===== config.mk =====
export PLATFORM = ihp-sg13g2
export DESIGN_NAME = fbc_wr_ch_responder
export DESIGN_NICKNAME = d
export VERILOG_FILES = /design/src/rtl/fbc_wr_ch_responder.sv
export SDC_FILE = /design/constraint.sdc
export NUM_CORES = 1
export LEC_CHECK = 0
export BUFFER_PORTS_ARGS = -buffer_cell sg13g2_buf_2
export CAP_MARGIN = 20
export CORE_MARGIN = 22
export CORE_UTILIZATION = 55
export CTS_CLUSTER_DIAMETER = 150
export DETAILED_ROUTE_END_ITERATION = 7
export PLACE_DENSITY_LB_ADDON = 0.25
export REMOVE_ABC_BUFFERS = 1
export SKIP_CTS_REPAIR_TIMING = 1
export SLEW_MARGIN = 20
export SYNTH_ARGS = -nofsm -noshare
export SYNTH_HDL_FRONTEND = slang
export SYNTH_SLANG_ARGS = --single-unit

===== constraint.sdc =====
create_clock -name clk_i -period 2.18 [get_ports clk_i]
set_input_delay 0.436 -clock clk_i [delete_from_list [all_inputs] [get_ports clk_i]]
set_output_delay 0.436 -clock clk_i [all_outputs]
set_load 0.02 [all_outputs]

===== src/rtl/fbc_wr_ch_responder.sv =====
// fbc_wr_ch_responder
//   Memory-side responder of the FBC burst-write channel. Accepts a burst
//   (req/len/addr) from the write-cache initiator, pulls beats one at a time
//   through a 2-entry buffer, and issues them to a MIG 7-series native port
//   as write-data beats plus one write command per beat. It pulses finish
//   once the whole burst has been handed to the MIG.
//
// Ports
//   clk_i, rst_n_i           ui_clk, asynchronous active-low reset
//   init_calib_complete_i    bursts are accepted only after calibration
//   wr_ddr_req_i/len_i/addr_i burst request (level) with length and base
//   wr_ddr_data_req_o        one-beat pull strobe; data arrives next cycle
//   wr_ddr_data_i            beat data
//   wr_ddr_finish_o          one-cycle burst-complete pulse
//   busy_o                   high whenever not idle
//   app_en/cmd/addr_o, app_rdy_i           MIG command channel
//   app_wdf_wren/end/data/mask_o, app_wdf_rdy_i  MIG write-data channel
module fbc_wr_ch_responder #(
  parameter int unsigned ADDR_WIDTH    = 30,
  parameter int unsigned MEM_DATA_BITS = 512,
  parameter int unsigned ADDR_STEP     = 8
) (
  input  logic                       clk_i,
  input  logic                       rst_n_i,
  input  logic                       init_calib_complete_i,
  input  logic                       wr_ddr_req_i,
  input  logic [7:0]                 wr_ddr_len_i,
  input  logic [ADDR_WIDTH-1:0]      wr_ddr_addr_i,
  output logic                       wr_ddr_data_req_o,
  input  logic [MEM_DATA_BITS-1:0]   wr_ddr_data_i,
  output logic                       wr_ddr_finish_o,
  output logic                       busy_o,
  output logic                       app_en_o,
  output logic [2:0]                 app_cmd_o,
  output logic [ADDR_WIDTH-1:0]      app_addr_o,
  input  logic                       app_rdy_i,
  output logic                       app_wdf_wren_o,
  output logic                       app_wdf_end_o,
  output logic [MEM_DATA_BITS-1:0]   app_wdf_data_o,
  output logic [MEM_DATA_BITS/8-1:0] app_wdf_mask_o,
  input  logic                       app_wdf_rdy_i
);

  typedef enum logic [1:0] {StIdle, StBurst, StDone, StHold} state_e;

  state_e                   r_state;
  state_e                   w_state_d;
  logic [7:0]               r_len;
  logic [ADDR_WIDTH-1:0]    r_base;
  logic [7:0]               r_req_cnt;
  logic [7:0]               r_wdf_cnt;
  logic [7:0]               r_cmd_cnt;
  logic                     r_inflight;

  logic [MEM_DATA_BITS-1:0] r_buf [2];
  logic                     r_wr_ptr;
  logic                     r_rd_ptr;
  logic [1:0]               r_occ;

  logic                     w_start;
  logic                     w_wren;
  logic                     w_pop;
  logic                     w_push;
  logic                     w_en;
  logic                     w_cmd_fire;
  logic                     w_data_req;
  logic [2:0]               w_fill;
  logic [7:0]               w_wdf_cnt_d;
  logic [7:0]               w_cmd_cnt_d;
  logic [ADDR_WIDTH-1:0]    w_addr_off;

  assign w_start    = (r_state == StIdle) && wr_ddr_req_i && init_calib_complete_i;
  assign w_wren     = (r_occ != 2'd0);
  assign w_pop      = w_wren && app_wdf_rdy_i;
  assign w_push     = r_inflight;
  // Commands trail data: only beats already handed to the MIG may be addressed.
  assign w_en       = (r_cmd_cnt < r_wdf_cnt);
  assign w_cmd_fire = w_en && app_rdy_i;

  // A beat already requested occupies a slot; a pop this cycle frees one.
  assign w_fill     = {1'b0, r_occ} + {2'b00, r_inflight};
  assign w_data_req = (r_state == StBurst) && (r_req_cnt < r_len) &&
                      (w_fill < (3'd2 + {2'b00, w_pop}));

  assign w_wdf_cnt_d = r_wdf_cnt + {7'd0, w_pop};
  assign w_cmd_cnt_d = r_cmd_cnt + {7'd0, w_cmd_fire};

  assign w_addr_off = ADDR_WIDTH'({24'd0, r_cmd_cnt} * ADDR_STEP);

  // Next-state logic
  always_comb begin
    w_state_d = r_state;
    unique case (r_state)
      StIdle: begin
        if (w_start) begin
          w_state_d = (wr_ddr_len_i == 8'd0) ? StDone : StBurst;
        end
      end
      // Look at next-cycle counts so finish follows the last command directly.
      StBurst: begin
        if ((w_wdf_cnt_d == r_len) && (w_cmd_cnt_d == r_len)) begin
          w_state_d = StDone;
        end
      end
      StDone:  w_state_d = StHold;
      StHold:  w_state_d = StIdle;
      default: w_state_d = StIdle;
    endcase
  end

  always_ff @(posedge clk_i or negedge rst_n_i) begin
    if (!rst_n_i) begin
      r_state <= StIdle;
    end else begin
      r_state <= w_state_d;
    end
  end

  // Burst registers and counters
  always_ff @(posedge clk_i or negedge rst_n_i) begin
    if (!rst_n_i) begin
      r_len      <= 8'd0;
      r_base     <= '0;
      r_req_cnt  <= 8'd0;
      r_wdf_cnt  <= 8'd0;
      r_cmd_cnt  <= 8'd0;
      r_inflight <= 1'b0;
    end else begin
      r_inflight <= w_data_req;
      if (w_start) begin
        r_len     <= wr_ddr_len_i;
        r_base    <= wr_ddr_addr_i;
        r_req_cnt <= 8'd0;
        r_wdf_cnt <= 8'd0;
        r_cmd_cnt <= 8'd0;
      end else begin
        if (w_data_req) begin
          r_req_cnt <= r_req_cnt + 8'd1;
        end
        r_wdf_cnt <= w_wdf_cnt_d;
        r_cmd_cnt <= w_cmd_cnt_d;
      end
    end
  end

  // Two-entry beat buffer
  always_ff @(posedge clk_i or negedge rst_n_i) begin
    if (!rst_n_i) begin
      for (int i = 0; i < 2; i++) begin
        r_buf[i] <= '0;
      end
      r_wr_ptr <= 1'b0;
      r_rd_ptr <= 1'b0;
      r_occ    <= 2'd0;
    end else begin
      if (w_push) begin
        r_buf[r_wr_ptr] <= wr_ddr_data_i;
        r_wr_ptr        <= ~r_wr_ptr;
      end
      if (w_pop) begin
        r_rd_ptr <= ~r_rd_ptr;
      end
      r_occ <= r_occ + {1'b0, w_push} - {1'b0, w_pop};
    end
  end

  assign wr_ddr_data_req_o = w_data_req;
  assign wr_ddr_finish_o   = (r_state == StDone);
  assign busy_o            = (r_state != StIdle);

  assign app_en_o          = w_en;
  assign app_cmd_o         = 3'b000;
  assign app_addr_o        = r_base + w_addr_off;

  assign app_wdf_wren_o    = w_wren;
  assign app_wdf_end_o     = w_wren;
  assign app_wdf_data_o    = r_buf[r_rd_ptr];
  assign app_wdf_mask_o    = '0;

endmodule


==> run summary, run 1 <==
Clock transition at path regs: 0.02 ns
Fin area: 110000 µm²
Highest metal used: Metal5
DRC viols: 0
Gate Count Post-Synth: 3342
Worst path max stage delay: 0.28 ns
Number of global-route vias before repair: 34500
Worst-Margin Slew: 0.456 ns
VDD IR max: 24.6 mV
Die Span X: 444 µm
Internal Pwr Total: 73.2 mW
Syn_area_per_cell: 26.4 µm²
Reg2reg start: r_occ[1]
Setup CP Type: reg2out
Sw Ratio: 27.0%
Core area: 159000 µm²
Drt total wl: 205 mm
Final critical-path setup slack: -0.331 ns
Commonest non-fill, non-tap cell in the layout: mux2_1
Critical path endpoint category: output pin
NetSw: 27.0 mW
Placed instance area: 101000 µm²
MaxCap Viol Count: 0
Port Buffer Count: 1103
Register-to-register path setup slack: 0.15 ns
Share of layout cells above drive strength 1: 29.7%
CTS Buf Count: 186
N_diodes: 0
Worst-Skew Late Latency: 0.41 ns
Hold slack final: 0.208 ns
Status: finished, violations left
Reg2Reg Depth: 10
Cell variety after synth: 37
Worst reg2reg path endpoint: r_state[1]
WL Metal2: 109 mm
Clk root buf: buf_16
Post-synth top area cell: dfrbpq_1
Metal4 routed WL: 4.21 mm
Seq pwr share: 44.7%
Io pins: 1171
Layout area overhead: 24.4%
DP HPWL: 167 mm
CP max-delay cell: a221oi_1
Fmax: 398 MHz
Vertical die dimension: 444 µm
Final ANT Viol Nets: 0
Clock share of power: 19.2%
FF+latch count, synth: 1093
Drt pass-1 iters: 5
Row count: 105
Seq/Total Area, Yosys: 60.7%
Hold Path End: r_base[10]
Critical Path Source Type: flip-flop
N_taps: 0
Avg WL per Cell: 41.6 µm
Failing checks: fanout limit, setup timing
GRT Util Overall: 12.8%
Top cell type's share of synthesized area: 60.7%
Clock Sink Count: 1093
Min-delay src: wr_ddr_addr_i[10]
First-pass GRT wire length: 287 mm
Hold Violations, Final: 0
Vias: 31700
Die ar.: 197000 µm²
Logic pwr share: 36.1%
Area contributors post-synth: dfrbpq_1, mux2_1, buf_1, xnor2_1, o21ai_1
Total global routing overflow: 0
Worst slew margin: 81.8%
WL Metal3: 91.7 mm
Slew Limit Fails: 0
WHS Path Cells: 3
Final worst path period share: 115%
CTS tree: done
DRT iter0 DRCs: 1827
Routability cong.: 0.616
Initial antenna violation count: 2
Commonest cells after routing, fill and taps aside: mux2_1, buf_2, dfrbpq_1
DR vias/cell: 6.43
Crit path DAT: 2.07 ns
# setup viols final: 20
Critical Path RT: 1.74 ns
Max-fanout violation count: 1
YS warnings: 1
Synth Cell Area: 88200 µm²
Largest net degree at the start of global routing: 17
Worst-path cell chain: a22oi_1, o21ai_1, a221oi_1, a21oi_2, o21ai_1, buf_2, buf_1, nor2b_2, buf_8, and2_2, nand3_1, xnor2_1, buf_2
Max Buffers Root-to-Sink: 4
Tightest Hold Check Type: in2reg
Skew final: 0.00889 ns
Leak Pwr: 4080 nW
PD cells: 913 nW/µm²
Unrepaired setup endpoints after global routing: yes
Starting density of the core: 55.6%
Worst Path Max Fanout: 4
Nets@finish: 5480
Fin crit period: 2.51 ns
H-tree levels: 5
Filler Cell Count: 6490
[cell usage after synthesis]
master,instances
nor2_2,1
or3_1,3
nor2b_2,1
nand4_1,9
buf_8,5
buf_2,21
or2_1,6
a21o_1,7
nor3_2,2
xor2_1,13
nor4_1,5
buf_16,1
or4_1,1
a21oi_2,1
nor2b_1,11
mux2_1,1570
nand2_1,36
and3_1,8
dfrbpq_1,1093
nor2_1,41
and4_1,5
tielo,1
nand3b_1,4
nand3_1,21
inv_1,25
nor4_2,1
o21ai_1,33
xnor2_1,49
nor3_1,6
and2_1,8
buf_4,11
nand2b_1,13
a221oi_1,7
a21oi_1,21
nand2b_2,1
a22oi_1,9
buf_1,292
[final cells by class]
cell class	count	area [µm²]	area share, %
Timing Repair Buffer	1658	14700	13.4
Inverter	25	136	0.124
Clock buffer	196	8870	8.08
Tie cell	67	486	0.443
Sequential cell	1093	53600	48.8
Multi-Input combinational cell	1893	32000	29.1
[stage by stage]
stage               cells  setup WS (ns)  util [%]  power [mW]  setup TNS [ns]
floorplan            3078         -15.06         -        50.9               -
global placement     4721         0.0572      63.4        80.1               0
detailed placement   4722         0.0457      63.4        80.7               0
CTS                  4918         -0.467      69.0         100           -7.19
global route         4932         -0.533      69.1         104           -7.88
finish               4932         -0.331      69.1         100           -3.85
[worst max-delay path by stage]
| stage | startpoint | to | slack (ns) | cells after the start |
|---|---|---|---|---|
| after floorplan | r_inflight | r_buf[1000] | -15.06 | 2 |
| after global placement | r_base[9] | app_addr_o[17] | 0.06 | 10 |
| after detailed placement | app_wdf_rdy_i | r_state[1] | 0.05 | 11 |
| after CTS | r_cmd_cnt[5] | app_addr_o[17] | -0.47 | 10 |
| after global routing | r_base[4] | app_addr_o[17] | -0.53 | 13 |
| final | r_cmd_cnt[1] | app_addr_o[17] | -0.33 | 13 |
[sequential cells by signal (all words and copies together) (netlist names)]
signal,flops
r_cmd_cnt,8
r_req_cnt,8
r_inflight,1
r_base,30
r_buf,1024
r_occ,2
r_len,8
r_state,2
r_wdf_cnt,8
r_rd_ptr,1
r_wr_ptr,1
[cell families (layout without fill, tap and decap cells)]
| group | Yosys count | after routing | synth area share [%] |
|---|---|---|---|
| muxes | 1570 | 1570 | 32.3 |
| DFF | 1093 | 1093 | 60.7 |
| buffers and inverters | 355 | 1879 | 3.14 |
| and+or+nand+nor | 183 | 183 | 1.90 |
| AOI/OAI and AO/OA | 78 | 78 | 0.899 |
| xor gates and xnor gates | 62 | 62 | 1.02 |
| other | 1 | 67 | 0.00823 |
[routing by layer]
layer | GRT usage [%] | vias up
Metal1 | - | 15800
Metal2 | 31.6 | 15400
Metal3 | 20.7 | 509
Metal4 | 0.138 | 6
Metal5 | 0 | -
[power by group through the flow]
stage	clock, mW	combinational, mW	sequential, mW
final	19.2	36.2	44.8
after global routing	20.0	38.2	45.5
after CTS	19.2	36.1	44.8
after detailed placement	0	35.8	44.9
after global placement	0	35.5	44.6
after floorplan	0	16.6	34.3
[critical path, delay by kind of cell, from the launching register on]
| kind | cells | cell delay, ns |
|---|---|---|
| AOI/OAI and AO/OA | 5 | 0.75 |
| xor gates and xnor gates | 1 | 0.09 |
| and+or+nand+nor | 3 | 0.22 |
| DFF | 1 | 0.18 |
| buffers and inverters | 4 | 0.42 |
(Power assumes the default switching activity.)
==> run 2: changes to the inputs <==
CORE_UTILIZATION = 50   (was 55)
==> run 2 against run 1 <==
The flow still finishes with violations (fanout limit, setup timing). Routed wire length shrank 1.3%. Critical path depth shrank 2. Setup slack gained 0.0012 ns.
==> run summary, run 2 (synthesized netlist as in run 1, its figures left out) <==
Status: finished, violations left (unchanged)
Failing checks: fanout limit, setup timing (unchanged)
Layout area overhead: 24.2% (was 24.4%)
Avg WL per Cell: 41.1 µm (was 41.6 µm)
Internal Pwr Total: 73.0 mW (was 73.2 mW)
Nets@finish: 5486 (was 5480)
Worst-Margin Slew: 0.335 ns (was 0.456 ns)
Clk root buf: buf_16 (unchanged)
Max reg flops: 1024 (unchanged)
Die Span X: 464 µm (was 444 µm)
Filler Cell Count: 7841 (was 6490)
Slew Limit Fails: 0 (unchanged)
Worst slew margin: 86.6% (was 81.8%)
Initial antenna violation count: 0 (was 2)
Core area: 174000 µm² (was 159000 µm²)
Placed instance area: 100000 µm² (was 101000 µm²)
Hold Violations, Final: 0 (unchanged)
Final ANT Viol Nets: 0 (unchanged)
Multi-input logic area: 31900 µm² (was 32000 µm²)
Clock transition at path regs: 0.03 ns (was 0.02 ns)
Unrepaired setup endpoints after global routing: yes (unchanged)
Fin crit period: 2.51 ns (about the same)
Logic pwr share: 35.9% (was 36.1%)
Skew final: 0.0191 ns (was 0.00889 ns)
# setup viols final: 19 (was 20)
Sw Ratio: 26.7% (was 27.0%)
H-tree levels: 5 (unchanged)
DR vias/cell: 6.31 (was 6.43)
Reg2Reg Depth: 10 (unchanged)
Seq pwr share: 44.9% (was 44.7%)
Setup TNS: -4.59 ns (was -3.85 ns)
Placed cell count: 4722 (unchanged)
Critical Path RT: 1.74 ns (about the same)
Reg2reg start: r_occ[1] (unchanged)
PD cells: 910 nW/µm² (was 913 nW/µm²)
Fmax: 398 MHz (about the same)
Starting density of the core: 50.5% (was 55.6%)
Register-to-register path setup slack: 0.22 ns (was 0.15 ns)
Drt pass-1 iters: 5 (unchanged)
DP HPWL: 165 mm (was 167 mm)
Worst Path Max Fanout: 5 (was 4)
Final critical-path setup slack: -0.330 ns (was -0.331 ns)
DRT iter0 DRCs: 1383 (was 1827)
Max Buffers Root-to-Sink: 4 (unchanged)
Final worst path period share: 115% (about the same)
Port Buffer Count: 1103 (unchanged)
MaxCap Viol Count: 0 (unchanged)
Share of layout cells above drive strength 1: 28.8% (was 29.7%)
N_diodes: 0 (unchanged)
GRT Util Overall: 11.7% (was 12.8%)
WHS Path Cells: 3 (unchanged)
Commonest non-fill, non-tap cell in the layout: mux2_1 (unchanged)
Leak Pwr: 5040 nW (was 4080 nW)
Row count: 110 (was 105)
Worst reg2reg path endpoint: r_state[1] (unchanged)
Fin area: 110000 µm² (about the same)
Hold Path End: r_base[8] (was r_base[10])
Critical path endpoint category: output pin (unchanged)
Number of global-route vias before repair: 34500 (about the same)
CTS tree: done (unchanged)
Crit path DAT: 2.07 ns (about the same)
CTS Buf Count: 186 (unchanged)
Clock Sink Count: 1093 (unchanged)
First-pass GRT wire length: 286 mm (was 287 mm)
N_taps: 0 (unchanged)
DRC viols: 0 (unchanged)
Fin cells: 4938 (was 4932)
Total global routing overflow: 0 (unchanged)
Min-delay src: wr_ddr_addr_i[8] (was wr_ddr_addr_i[10])
Vertical die dimension: 464 µm (was 444 µm)
Critical Path Source Type: flip-flop (unchanged)
Worst-Skew Late Latency: 0.42 ns (was 0.41 ns)
Clock share of power: 19.3% (was 19.2%)
NetSw: 26.6 mW (was 27.0 mW)
VDD IR max: 16.3 mV (was 24.6 mV)
Setup CP Type: reg2out (unchanged)
Tightest Hold Check Type: in2reg (unchanged)
Io pins: 1171 (unchanged)
Largest net degree at the start of global routing: 17 (unchanged)
Commonest cells after routing, fill and taps aside: mux2_1, buf_2, dfrbpq_1 (unchanged)
Overall power: 99.6 mW (was 100 mW)
Place WS: 0.0597 ns (was 0.0457 ns)
Drt total wl: 203 mm (was 205 mm)
Largest Register: r_buf (unchanged)
Register area: 53600 µm² (about the same)
Max-fanout violation count: 1 (unchanged)
Biggest regs: r_buf x1024, r_base x30 (unchanged)
Die ar.: 215000 µm² (was 197000 µm²)
Routability cong.: 0.644 (was 0.616)
Vias: 31200 (was 31700)
run 2: changes by cell type in the layout (fill, tap and decap cells not counted), moves of 6 or more:
cell	before	now
buf_2	1191	1169
buf_4	21	8
buf_8	22	16
buf_1	425	471
run 2: metal layers:
layer   GRT usage, %  part of all wire (%)  vias up  routed length, µm
Metal5        0.0910                  0.22        -                438
Metal4         0.201                   1.9        6               3820
Metal3          19.6                    46      403              93900
Metal2          27.7                    52    14900             105000
Metal1             -                     -    15800                  -
run 2: worst max path at each step:
stage               cells past startpoint              to  slack [ns]         start
global route                           11  app_addr_o[29]       -0.49     r_base[9]
floorplan                               2     r_buf[1000]      -15.06    r_inflight
detailed placement                     11  app_addr_o[18]        0.06     r_base[9]
finish                                 11  app_addr_o[29]       -0.33     r_base[9]
CTS                                    11  app_addr_o[18]       -0.47     r_base[9]
global placement                       11  app_addr_o[17]         0.1  r_cmd_cnt[6]
run 2: cell type report:
| cell class | count | area share, % |
|---|---|---|
| Inverter | 25 | 0.124 |
| Clock buffer | 196 | 8.10 |
| Timing Repair Buffer | 1664 | 13.3 |
| Tie cell | 67 | 0.444 |
| Sequential cell | 1093 | 48.9 |
| Multi-Input combinational cell | 1893 | 29.2 |
run 2: critical path: stages, from the launching register on:
cell and delay [ns]:
dfrbpq_2 0.19, xnor2_1 0.17, nor4_2 0.14, a221oi_1 0.16
a21oi_2 0.10, o21ai_1 0.15, buf_1 0.11, nor2_2 0.05
and4_2 0.20, nand4_1 0.15, xnor2_1 0.13, buf_2 0.11
run 2: metrics by stage:
| step | hold WS [ns] | utilization (%) |
|---|---|---|
| finish | 0.205 | 62.8 |
| detailed placement | 0.286 | 57.5 |
| global route | 0.111 | 62.8 |
| floorplan | 0.266 | - |
| global placement | 0.277 | 57.5 |
| CTS | 0.101 | 62.6 |
run 2: power by group through the flow:
stage | clock network (mW) | logic, mW | registers (mW)
after floorplan | 0 | 16.6 | 34.3
after global placement | 0 | 35.4 | 44.6
after detailed placement | 0 | 35.6 | 44.8
after CTS | 19.3 | 35.8 | 44.7
after global routing | 20.0 | 37.9 | 45.4
final | 19.2 | 35.7 | 44.7
